### src/rtl/fetch_unit_pkg.sv
// ============================================================================
// Module      : fetch_unit_pkg
// Description : Shared types and constants for the instruction fetch unit.
// Revision    : 1.0 - initial release
// ============================================================================
`default_nettype none

package fetch_unit_pkg;

    localparam int unsigned c_inst_w = 32;
    localparam logic [c_inst_w-1:0] c_nop = 32'h0000_0013;

    typedef enum logic [1:0] {
        ST_RESET_WAIT = 2'd0,
        ST_RUN        = 2'd1,
        ST_FLUSH      = 2'd2
    } fetch_state_t;

endpackage

`default_nettype wire

### src/rtl/fetch_queue.sv
// ============================================================================
// Module      : fetch_queue
// Description : Circular instruction/PC queue with synchronous flush.
// Revision    : 1.0 - initial release
// ============================================================================
`default_nettype none

module fetch_queue
    import fetch_unit_pkg::*;
#(
    parameter int DEPTH = 2
) (
    input  logic                         clk,
    input  logic                         reset,
    input  logic                         flush,
    input  logic                         push,
    input  logic [c_inst_w-1:0]          push_data,
    input  logic [31:0]                  push_pc,
    input  logic                         pop,
    output logic                         valid,
    output logic [c_inst_w-1:0]          head_data,
    output logic [31:0]                  head_pc,
    output logic [$clog2(DEPTH+1)-1:0]   count
);

    localparam int c_ptr_w = (DEPTH > 1) ? $clog2(DEPTH) : 1;
    localparam int c_cnt_w = $clog2(DEPTH + 1);

    logic [c_inst_w-1:0] r_data [DEPTH];
    logic [31:0]         r_pc   [DEPTH];
    logic [c_ptr_w-1:0]  r_wr;
    logic [c_ptr_w-1:0]  r_rd;
    logic [c_cnt_w-1:0]  r_count;
    logic [c_ptr_w-1:0]  w_wr_nxt;
    logic [c_ptr_w-1:0]  w_rd_nxt;
    logic                w_push;
    logic                w_pop;

    // DEPTH need not be a power of two, so pointers wrap explicitly
    assign w_wr_nxt = (r_wr == c_ptr_w'(DEPTH - 1)) ? '0 : r_wr + c_ptr_w'(1);
    assign w_rd_nxt = (r_rd == c_ptr_w'(DEPTH - 1)) ? '0 : r_rd + c_ptr_w'(1);

    assign valid  = (r_count != '0);
    assign w_push = push && (r_count != c_cnt_w'(DEPTH));
    assign w_pop  = pop && valid;

    always_ff @(posedge clk or negedge reset) begin
        if (!reset) begin
            r_wr    <= '0;
            r_rd    <= '0;
            r_count <= '0;
            for (int i = 0; i < DEPTH; i++) begin
                r_data[i] <= c_nop;
                r_pc[i]   <= '0;
            end
        end else if (flush) begin
            r_wr    <= '0;
            r_rd    <= '0;
            r_count <= '0;
        end else begin
            if (w_push) begin
                r_data[r_wr] <= push_data;
                r_pc[r_wr]   <= push_pc;
                r_wr         <= w_wr_nxt;
            end
            if (w_pop) begin
                r_rd <= w_rd_nxt;
            end
            case ({w_push, w_pop})
                2'b10:   r_count <= r_count + c_cnt_w'(1);
                2'b01:   r_count <= r_count - c_cnt_w'(1);
                default: r_count <= r_count;
            endcase
        end
    end

    assign head_data = valid ? r_data[r_rd] : '0;
    assign head_pc   = valid ? r_pc[r_rd]   : '0;
    assign count     = r_count;

endmodule

`default_nettype wire

### src/rtl/fetch_unit.sv
// ============================================================================
// Module      : fetch_unit
// Description : Instruction fetch with bounded in-flight requests and redirect.
// Revision    : 1.0 - initial release
// ============================================================================
`default_nettype none

module fetch_unit
    import fetch_unit_pkg::*;
#(
    parameter int          DEPTH    = 2,
    parameter logic [31:0] RESET_PC = 32'h0000_0000
) (
    input  logic                clk,
    input  logic                reset,
    output logic                imem_req_valid,
    output logic [31:0]         imem_req_addr,
    input  logic                imem_req_ready,
    input  logic                imem_resp_valid,
    input  logic [c_inst_w-1:0] imem_resp_data,
    input  logic                redirect_valid,
    input  logic [31:0]         redirect_pc,
    output logic                inst_valid,
    output logic [c_inst_w-1:0] inst_data,
    output logic [31:0]         inst_pc,
    input  logic                inst_ready
);

    localparam int c_cnt_w = $clog2(DEPTH + 1);

    fetch_state_t        r_state;
    fetch_state_t        w_state_nxt;
    logic [31:0]         r_fetch_pc;
    logic [31:0]         r_resp_pc;
    logic [c_cnt_w-1:0]  r_outstanding;
    logic [c_cnt_w-1:0]  r_drop_cnt;
    logic [c_cnt_w-1:0]  w_out_nxt;
    logic [c_cnt_w-1:0]  w_drop_nxt;
    logic [c_cnt_w-1:0]  w_q_count;
    logic [c_cnt_w:0]    w_inflight;
    logic [31:0]         w_redirect_aligned;
    logic                w_accept;
    logic                w_resp;
    logic                w_drop;
    logic                w_push;
    logic                w_pop;
    logic                w_unused_ok;

    assign w_redirect_aligned = {redirect_pc[31:2], 2'b00};
    assign w_unused_ok        = ^redirect_pc[1:0];

    // Dropped-but-pending responses still occupy a slot in the in-flight budget
    assign w_inflight     = {1'b0, w_q_count} + {1'b0, r_outstanding};
    assign imem_req_valid = (r_state != ST_RESET_WAIT) && !redirect_valid
                            && (w_inflight < (c_cnt_w + 1)'(DEPTH));
    assign imem_req_addr  = r_fetch_pc;
    assign w_accept       = imem_req_valid && imem_req_ready;

    // Responses with nothing outstanding are strays from before a reset
    assign w_resp = imem_resp_valid && (r_outstanding != '0);
    assign w_drop = redirect_valid || (r_drop_cnt != '0);
    assign w_push = w_resp && !w_drop;
    assign w_pop  = inst_valid && inst_ready && !redirect_valid;

    always_comb begin
        w_out_nxt   = r_outstanding;
        w_drop_nxt  = r_drop_cnt;
        w_state_nxt = r_state;
        if (w_accept) begin
            w_out_nxt = w_out_nxt + c_cnt_w'(1);
        end
        if (w_resp) begin
            w_out_nxt = w_out_nxt - c_cnt_w'(1);
        end
        if (redirect_valid) begin
            w_drop_nxt = w_out_nxt;
        end else if (w_resp && (r_drop_cnt != '0)) begin
            w_drop_nxt = r_drop_cnt - c_cnt_w'(1);
        end
        case (r_state)
            ST_RESET_WAIT: w_state_nxt = ST_RUN;
            ST_RUN:        if (redirect_valid && (w_drop_nxt != '0)) w_state_nxt = ST_FLUSH;
            ST_FLUSH:      if (w_drop_nxt == '0) w_state_nxt = ST_RUN;
            default:       w_state_nxt = ST_RESET_WAIT;
        endcase
    end

    always_ff @(posedge clk or negedge reset) begin
        if (!reset) begin
            r_state       <= ST_RESET_WAIT;
            r_fetch_pc    <= RESET_PC;
            r_resp_pc     <= RESET_PC;
            r_outstanding <= '0;
            r_drop_cnt    <= '0;
        end else begin
            r_state       <= w_state_nxt;
            r_outstanding <= w_out_nxt;
            r_drop_cnt    <= w_drop_nxt;
            if (redirect_valid) begin
                r_fetch_pc <= w_redirect_aligned;
                r_resp_pc  <= w_redirect_aligned;
            end else begin
                if (w_accept) r_fetch_pc <= r_fetch_pc + 32'd4;
                if (w_push)   r_resp_pc  <= r_resp_pc + 32'd4;
            end
        end
    end

    fetch_queue #(
        .DEPTH (DEPTH)
    ) u_queue (
        .clk       (clk),
        .reset     (reset),
        .flush     (redirect_valid),
        .push      (w_push),
        .push_data (imem_resp_data),
        .push_pc   (r_resp_pc),
        .pop       (w_pop),
        .valid     (inst_valid),
        .head_data (inst_data),
        .head_pc   (inst_pc),
        .count     (w_q_count)
    );

endmodule

`default_nettype wire

### config.mk
export PLATFORM = ihp-sg13g2
export DESIGN_NAME = fetch_unit
export DESIGN_NICKNAME = d
export VERILOG_FILES = /design/src/rtl/fetch_unit_pkg.sv /design/src/rtl/fetch_queue.sv /design/src/rtl/fetch_unit.sv
export SDC_FILE = /design/constraint.sdc
export NUM_CORES = 1
export LEC_CHECK = 0
export BUFFER_PORTS_ARGS = -buffer_cell sg13g2_buf_4
export CORE_ASPECT_RATIO = 0.7
export CORE_MARGIN = 24
export CORE_UTILIZATION = 49
export CTS_BUF_LIST = sg13g2_buf_16
export CTS_CLUSTER_DIAMETER = 150
export CTS_CLUSTER_SIZE = 8
export DETAILED_ROUTE_END_ITERATION = 10
export HOLD_SLACK_MARGIN = 0.06
export PLACE_DENSITY = 0.78
export SKIP_LAST_GASP = 1
export SYNTH_ARGS = -nofsm -noshare
export SYNTH_HDL_FRONTEND = slang
export SYNTH_SLANG_ARGS = --single-unit
### constraint.sdc
create_clock -name clk -period 1.7 [get_ports clk]
set_clock_uncertainty 0.05 [all_clocks]
set_input_delay 0.085 -clock clk [delete_from_list [all_inputs] [get_ports clk]]
set_output_delay 0.085 -clock clk [all_outputs]
set_load 0.05 [all_outputs]
# Word-level counts from Yosys, hierarchy flattened
# Cells that the tools add are included.
# Widths: inputs -> output; s select.
# totals
reg_bits	202
# op_classes
n_reduce_logical	29
add_sub_neg	10
mux	31
order_cmp	4
n_eq_ne	7
n_bitwise	3
# ops
op	count
$mux 32	13
$bwmux 64	2
$add 32x3->32 const B	2
$demux 32 s1	1
$reduce_bool 2->1	9
$mux 2	7
$logic_and 1x1->1	12
$mux 1	6
$ne 2x2->1 const B	3
$pmux 2 s3	1
$sub 2x1->2 const B	3
$add 2x1->2 const B	2
$eq 2x1->1 const B	2
$eq 2x2->1 const B	2
$ge 2x2->1 const B	2
$logic_not 2->1	2
$not 1->2	2
$pmux 2 s2	1
$reduce_and 2->1	2
$add 2x2->3	1
$lt 3x2->1 const B	1
$reduce_bool 3->1	1
$add 1x1->1 const B	2
$logic_not 1->1	2
other kinds (3)	3

# Longest topological paths before layout
# Gate-level depths: netlist of run 1.
# depth
ltp_word	12
ltp_mapped	10
ltp_nobuf	5

# By module
# From an unflattened synthesis of run 1, not the netlist that was laid out.
# hier_totals
hier_cells	980
area_unflattened_um2	18573.9
# modules_own_cells
mod	n_inst	cells_each	area_each_um2
fetch_queue	1	515	11396.2
fetch_unit	1	465	7177.6

# Worst setup path after synthesis of run 1
# No wires, ideal clock.
# synth_path
kind	register to register
start	register r_fetch_pc[2], in the netlist imem_req_addr[2]
end	register r_fetch_pc[20], in the netlist imem_req_addr[20]
arrival_ns	1.310
n_path_buf	2
path_slack_ns	0.218
path_stages_with_launch	8
setup_ns	0.122
cell_sequence	dfrbpq_1 buf_8 nand4_1 nor3_2 buf_2 nand4_1 xnor2_1 mux2_1
# synth_between
elab_chain_cells	3
# synth_lines
item	line_no	text
from (decl)	fetch_unit.sv:33	logic [31:0] r_fetch_pc;
from (signal assigned)	fetch_unit.sv:100	r_fetch_pc <= w_redirect_aligned;
from (signal assigned)	fetch_unit.sv:103	if (w_accept) r_fetch_pc <= r_fetch_pc + 32'd4;
$add 32x3->32	fetch_unit.sv:103	
$mux 32	fetch_unit.sv:103	
$mux 32	fetch_unit.sv:99	if (redirect_valid) begin
# Every way passes these cells. The select of a mux whose other input is x is not followed.
# A chain may end at the register's enable or synchronous reset.

# Worst setup path in the final report of run 1
# layout_path
start	register r_fetch_pc[10], in the netlist imem_req_addr[10]
end	register r_fetch_pc[13], in the netlist imem_req_addr[13]
# Same word-level chain as after synthesis.

==> results.md, run 1 <==
* Leading area contributor after synthesis: dfrbpq_1
* Global route overflow at 0
* Dpl cells at 1150
* CTS H-tree depth at 5
* Well Taps at 0
* Clock root cell: buf_16
* Total wire length at 37.8 mm
* Status: finished, violations left
* Worst hold endpoint: imem_req_addr[31]$_DFFE_PN0P_
* Max-fanout violation count at 1
* Register area share after synthesis at 53.1%
* R2r worst-path depth at 6
* Post-Synthesis Cells at 931
* NetSw at 4000 uW
* RD Place Congestion at 0.528
* Final Hold Viols at 0
* Crit path arrival time at 1760 ps
* Drt drc at 0
* FF+latch area at 9500 um2
* Hold Path Stages at 6
* Yosys warns at 1
* Slew @ Worst Pin at 338 ps
* Metal3 global-route usage at 13.5%
* Mean post-synth cell area at 19.2 um2
* CTS Sinks at 194
* Crit path max fanout at 4
* Multi-input logic area at 7480 um2
* Internal at 14300 uW
* DIE HEIGHT at 208 um
* 1st-pass router iterations at 4
* Crit end category: register
* Fillcell total at 1568
* Metal2 usage in global routing at 21.9%
* Combinational share of power at 19.2%
* Critical Path Max Stage Delay at 380 ps
* Startpoint Class: register
* Path type of the worst min-delay path: input port to register
* Reg-to-Reg End: imem_req_addr[13]$_DFFE_PN0P_
* Antenna violations before repair at 0
* Final setup fails at 0
* IO Pins at 168
* Failing checks: fanout limit
* GR Metal4 Demand/Resource at 0.0382%
* Worst vdd ir at 0.0124 V
* CP Class: register to register
* Post-detail-place hpwl at 28.7 mm
* Clk buf depth at 3
* Switching share of power at 21.8%
* Leakage power at 0.942 uW
* Iteration-0 DRC Markers at 407
* DIE WIDTH at 276 um
* Final Max Slew Viols at 0
* Worst-path clk slew at 20 ps
* Area of placed instances at 20600 um2
* Final instance area at 23900 um2
* Grt peak-use layer: Metal2
* Cell area power density at 764 nW/um2
* Starting Density at 50.7%
* Worst path slowest cell: dlygate4sd3_1
* Vias in the first global route at 8067
* Required time worst endpoint at 1820 ps
* CP cell instances: nand4_1, nor3_2, nand3_1, a21oi_1, a21oi_1, dlygate4sd3_1
* Core ar. at 35300 um2
* Buffers added on ports at 161
* Reg power frac at 49.2%
* Setup Slack @ Placement at 7.12 ps
* Routed WL per cell at 29.7 um
* Worst hold margin at 151 ps
* Crit path top cell by count: a21oi_1
* Synthesized flop and latch total at 194
* Largest net degree at the start of global routing at 17
* Clock power frac at 31.6%
* Top-area cell type share of the netlist area at 53.1%
* Antenna Violating Nets Remaining at 0
* FP Rows at 41
* Vias at 7608
* Final worst slack at 59.7 ps
* CTS tree: done
* Final std cells w/o fill at 1271
* RSZ-0062 raised after global routing: false
* Synth top area cells: dfrbpq_1 53%, mux2_1 16%, nand2_1 3.9%
* CTS Buf Count at 49
* Share of layout cells above drive strength 1 at 19.7%
* Post-Syn Area at 17900 um2
* Hold Crit Start: imem_req_ready
* NumNets Final at 1341
* First-pass GRT wire length at 57.4 mm
* Inserted Diodes at 0
* Maxcap violations at 0
* Worst-Skew Late Latency at 290 ps
* Rel. slew slack at 86.5%
* Synthesis-to-layout area growth at 33.7%
* Period minus WS final at 1640 ps
* Post-synth cell types at 32
* Final period utilization at 96.5%
* Number of vias per cell at 5.99
* Max Freq at 610 MHz
* Die ar. at 57500 um2
* GRT Resource Usage Total at 8.59%
* RR Startpoint: imem_req_addr[10]$_DFFE_PN0P_
* Total negative slack at 0 ps
* Register-to-Register Setup Slack at 60 ps
[critical path, delay by kind of cell, from the launching register on]
family                 cells  cell delay [ps]
AO/OA/AOI/OAI              2              150
buffers and inverters      1              380
flip-flops                 1              230
AND/OR/NAND/NOR            3              700
[per-stage QoR]
| stage | power (uW) | utilization (%) |
|---|---|---|
| detailed placement | 12400 | 58.2 |
| finish | 18300 | 67.7 |
| global placement | 12300 | 58.2 |
| global route | 18900 | 67.7 |
| floorplan | 11300 | - |
| CTS | 18300 | 67.7 |
[registers in the layout (all words and copies together) (netlist names)]
register,cells
imem_req_addr,30
u_queue.r_rd,1
r_outstanding,2
u_queue.r_pc,60
u_queue.count,2
u_queue.r_data,64
r_state,2
r_resp_pc,30
r_drop_cnt,2
u_queue.r_wr,1
[cells by family after synthesis]
logic type             synth area share, %
AND/OR/NAND/NOR                       15.8
flip-flops                            53.1
multiplexers                          15.5
AO/OA/AOI/OAI                         6.67
buffers and inverters                 5.13
XOR/XNOR                              3.73
other                               0.0405
[placed cells by master (no fill, tap or decap), types with 8 or more instances in the layout]
master	Yosys	final
dfrbpq_1	194	194
buf_4	3	166
mux2_1	153	153
buf_1	53	108
nand2_1	95	95
a21oi_1	75	75
dlygate4sd3_1	0	68
nand2b_1	67	67
buf_16	0	49
o21ai_1	37	37
xnor2_1	31	31
nand3_1	27	27
nand4_1	23	23
nor2_1	20	20
inv_1	18	20
buf_2	12	19
and2_1	15	15
nor4_1	15	15
nor3_1	15	15
xor2_1	15	15
nor2b_1	14	14
a21o_1	8	8
[timing repair]
item | in CTS | in global routing
hold buffers | 68 | 0
gates resized for setup | 0 | 2
setup buffers | 0 | 2
hold endpoints to repair | 133 | 0
setup endpoints to repair | 0 | 11
[worst max path at each step]
stage,start,end,cells past startpoint
after floorplan,imem_req_addr[2]$_DFFE_PN0P_,imem_req_addr[20]$_DFFE_PN0P_,7
after global placement,r_outstanding[1]$_DFF_PN0_,u_queue.r_data[27]$_DFFE_PN0P_,7
after detailed placement,r_outstanding[0]$_DFF_PN0_,u_queue.r_data[46]$_DFFE_PN0P_,8
after CTS,r_outstanding[0]$_DFF_PN0_,u_queue.r_data[33]$_DFFE_PN1P_,10
after global routing,r_outstanding[1]$_DFF_PN0_,imem_req_addr[9]$_DFFE_PN0P_,7
final,imem_req_addr[10]$_DFFE_PN0P_,imem_req_addr[13]$_DFFE_PN0P_,6
[Yosys cell counts]
cell type,n
a21o_1,8
and2_1,15
buf_2,12
nand3_1,27
xor2_1,15
nor2b_1,14
inv_1,18
o21ai_1,37
or4_1,1
buf_1,53
and3_1,1
nand4_1,23
tielo,1
nor2_1,20
dfrbpq_1,194
mux2_1,153
xnor2_1,31
nor4_2,7
nand2b_1,67
a22oi_1,7
or2_1,2
buf_4,3
nor4_1,15
nor3_2,2
nor3_1,15
nand2_1,95
a21oi_1,75
and3_2,1
or3_1,2
or2_2,1
buf_8,12
and4_1,4
[per-layer routing]
layer / vias up / wire length (um)
Metal5: - / 31
Metal4: 4 / 545
Metal3: 124 / 16100
Metal2: 3433 / 21100
Metal1: 4047 / -
[power by group through the flow]
stage	registers (uW)	clock network (uW)	logic (uW)
after floorplan	8900	0	2440
after global placement	8990	0	3320
after detailed placement	9030	0	3410
after CTS	9010	5800	3530
after global routing	9130	5990	3800
final	9000	5780	3520
[cell type report]
type                            count  share of cell area, %
Sequential cell                   194                   39.7
Multi-Input combinational cell    638                   31.2
Timing Repair Buffer              366                   19.2
Clock buffer                       49                   9.29
Inverter                           18                  0.409
Tie cell                            4                  0.121
Clock inverter                      2                 0.0455
Power figures use the tool's default switching activity.
==> inputs of run 2 (changes only) <==
--- a/config.mk
+++ b/config.mk
@@ -13,7 +13,6 @@
 export CTS_CLUSTER_DIAMETER = 150
 export CTS_CLUSTER_SIZE = 8
 export DETAILED_ROUTE_END_ITERATION = 10
-export HOLD_SLACK_MARGIN = 0.06
 export PLACE_DENSITY = 0.78
 export SKIP_LAST_GASP = 1
 export SYNTH_ARGS = -nofsm -noshare
==> constraint.sdc (replaced) <==
create_clock -name clk -period 2 [get_ports clk]
set_clock_uncertainty 0.05 [all_clocks]
set_input_delay 0.1 -clock clk [delete_from_list [all_inputs] [get_ports clk]]
set_output_delay 0.1 -clock clk [all_outputs]
set_load 0.05 [all_outputs]
==> results.md, run 2 (synthesized netlist as in run 1, its figures left out) <==
* Status: finished, violations left (unchanged)
* Failing checks: fanout limit (unchanged)
* Max Freq at 565 MHz (was 610 MHz)
* Required time worst endpoint at 2090 ps (was 1820 ps)
* Combinational share of power at 18.9% (was 19.2%)
* Internal at 12100 uW (was 14300 uW)
* RD Place Congestion at 0.526 (was 0.528)
* Iteration-0 DRC Markers at 360 (was 407)
* Most common cell after layout, fill and taps aside: dfrbpq_1 (unchanged)
* Worst vdd ir at 0.00783 V (was 0.0124 V)
* Max-fanout violation count at 1 (unchanged)
* Drt drc at 0 (unchanged)
* First-pass GRT wire length at 56.6 mm (was 57.4 mm)
* Vias in the first global route at 8006 (was 8067)
* Clock power frac at 31.8% (was 31.6%)
* Number of vias per cell at 6.05 (was 5.99)
* IO Pins at 168 (unchanged)
* Synthesis-to-layout area growth at 32.0% (was 33.7%)
* Die ar. at 57500 um2 (unchanged)
* Final period utilization at 88.5% (was 96.5%)
* Antenna violations before repair at 0 (unchanged)
* CP delay by family, top: simple AND/OR/NAND/NOR gates (unchanged)
* CTS H-tree depth at 5 (unchanged)
* Critical Path Max Stage Delay at 370 ps (was 380 ps)
* Worst setup path start: r_outstanding[1]$_DFF_PN0_ (was imem_req_addr[10]$_DFFE_PN0P_)
* RSZ-0062 raised after global routing: false (unchanged)
* Largest Register: u_queue.r_data (unchanged)
* Final Hold Viols at 0 (unchanged)
* WP depth at 7 (was 6)
* GRT Resource Usage Total at 8.41% (was 8.59%)
* Routed WL per cell at 29.5 um (was 29.7 um)
* Period minus WS final at 1770 ps (was 1640 ps)
* Hold Crit Start: redirect_pc[31] (was imem_req_ready)
* Vias at 7552 (was 7608)
* Crit path arrival time at 1860 ps (was 1760 ps)
* Inserted Diodes at 0 (unchanged)
* Starting Density at 50.7% (unchanged)
* NetSw at 3380 uW (was 4000 uW)
* DIE WIDTH at 276 um (unchanged)
* CP cell instances: o21ai_1, or4_1, buf_4, buf_2, or3_1, o21ai_1, nand4_1 (was nand4_1, nor3_2, nand3_1, a21oi_1, a21oi_1, dlygate4sd3_1)
* NumNets Final at 1319 (was 1341)
* Worst path slowest cell: or4_1 (was dlygate4sd3_1)
* Crit path top cell by count: o21ai_1 (was a21oi_1)
* CP bufs+invs at 2 (was 1)
* FP Rows at 41 (unchanged)
* Reg power frac at 49.4% (was 49.2%)
* Cell area power density at 655 nW/um2 (was 764 nW/um2)
* DR WL Metal4 at 657 um (was 545 um)
* DIE HEIGHT at 208 um (unchanged)
* Hold Path Stages at 4 (was 6)
* Slew @ Worst Pin at 454 ps (was 338 ps)
* Largest net degree at the start of global routing at 17 (unchanged)
* Post-detail-place hpwl at 28.7 mm (about the same)
* Clock root cell: buf_16 (unchanged)
* Routed Metal2 length at 20.2 mm (was 21.1 mm)
* Total wire length at 36.9 mm (was 37.8 mm)
* Leakage power at 0.961 uW (was 0.942 uW)
* Global route overflow at 0 (unchanged)
* Rel. slew slack at 81.9% (was 86.5%)
* Switching share of power at 21.8% (about the same)
* RR Startpoint: r_outstanding[1]$_DFF_PN0_ (was imem_req_addr[10]$_DFFE_PN0P_)
* Post-CTS Hold Buffers at 65 (was 68)
* Share of layout cells above drive strength 1 at 18.7% (was 19.7%)
* Dpl cells at 1133 (was 1150)
* CTS resizes at 0 (unchanged)
* Maxcap violations at 0 (unchanged)
* Final Max Slew Viols at 0 (unchanged)
* CTS Sinks at 194 (unchanged)
* Clk buf depth at 3 (unchanged)
* Startpoint Class: register (unchanged)
* Worst hold margin at 47.7 ps (was 151 ps)
* Worst-Skew Late Latency at 290 ps (about the same)
* 1st-pass router iterations at 5 (was 4)
* CP Class: register to register (unchanged)
* Final worst slack at 230 ps (was 59.7 ps)
* Post CTS Setup Buffer Count at 0 (unchanged)
* Total negative slack at 0 ps (unchanged)
* Crit end category: register (unchanged)
* Routed length on Metal3 at 16.0 mm (was 16.1 mm)
* Max reg flops at 64 (unchanged)
* Worst-path clk slew at 20 ps (about the same)
* Regs by FF count: u_queue.r_data: 64 flops, u_queue.r_pc: 60 flops (unchanged)
* CTS Buf Count at 49 (unchanged)
* Crit path max fanout at 7 (was 4)
* Path type of the worst min-delay path: input port to register (unchanged)
* Most frequent cells in the layout: 194 x dfrbpq_1, 163 x buf_4, 153 x mux2_1, 106 x buf_1, 95 x nand2_1 (was 194 x dfrbpq_1, 166 x buf_4, 153 x mux2_1, 108 x buf_1, 95 x nand2_1)
* Core ar. at 35300 um2 (unchanged)
* CTS tree: done (unchanged)
* R2r worst-path depth at 7 (was 6)
* Final setup fails at 0 (unchanged)
* Setup Slack @ Placement at 274 ps (was 7.12 ps)
* Final std cells w/o fill at 1249 (was 1271)
* Total power at 15500 uW (was 18300 uW)
* Antenna Violating Nets Remaining at 0 (unchanged)
* Well Taps at 0 (unchanged)
* Buffers added on ports at 161 (unchanged)
run 2: worst paths after layout:
kind                                                   to  slack (ps)
max                             r_resp_pc[31]$_DFFE_PN0P_         230
min reg2reg                 u_queue.r_data[0]$_DFFE_PN1P_         230
min                         imem_req_addr[31]$_DFFE_PN0P_          50
min in group asynchronous  u_queue.r_data[26]$_DFFE_PN0P_         370
max reg2reg                     r_resp_pc[31]$_DFFE_PN0P_         230
max in group asynchronous       r_resp_pc[29]$_DFFE_PN0P_         870
run 2: area by class of cell:
class	instances	area, um2
clock buffer	49	2220
sequential	194	9500
timing repair buffer	344	4290
fill	1547	11700
inverter	18	98.0
tie	4	29.0
multi-input combinational	638	7480
clock inverter	2	10.9
run 2: power groups by stage:
| stage | logic [uW] | clock network [uW] | registers (uW) |
|---|---|---|---|
| finish | 2920 | 4920 | 7650 |
| global route | 3160 | 5110 | 7760 |
| floorplan | 2070 | 0 | 7570 |
| detailed placement | 2850 | 0 | 7670 |
| CTS | 2950 | 4950 | 7650 |
| global placement | 2780 | 0 | 7640 |
run 2: per-stage QoR:
step                cell area, um2  util (%)
floorplan                    17900         -
global route                 23600      66.9
detailed placement           20300      57.5
finish                       23600      66.9
CTS                          23600      66.9
global placement             20300      57.5
run 2: worst min-delay path: stages:
cell      delay (ps)
buf_4             60
nand2_1           60
o21ai_1           50
nand2b_1          70
run 2: routing by layer:
| metal | vias up | share of wire [%] | global-route usage (%) |
|---|---|---|---|
| Metal1 | 3991 | - | - |
| Metal2 | 3423 | 55 | 21.3 |
| Metal3 | 136 | 43 | 13.2 |
| Metal4 | 2 | 1.8 | 0 |
| Metal5 | - | 0.011 | 0 |
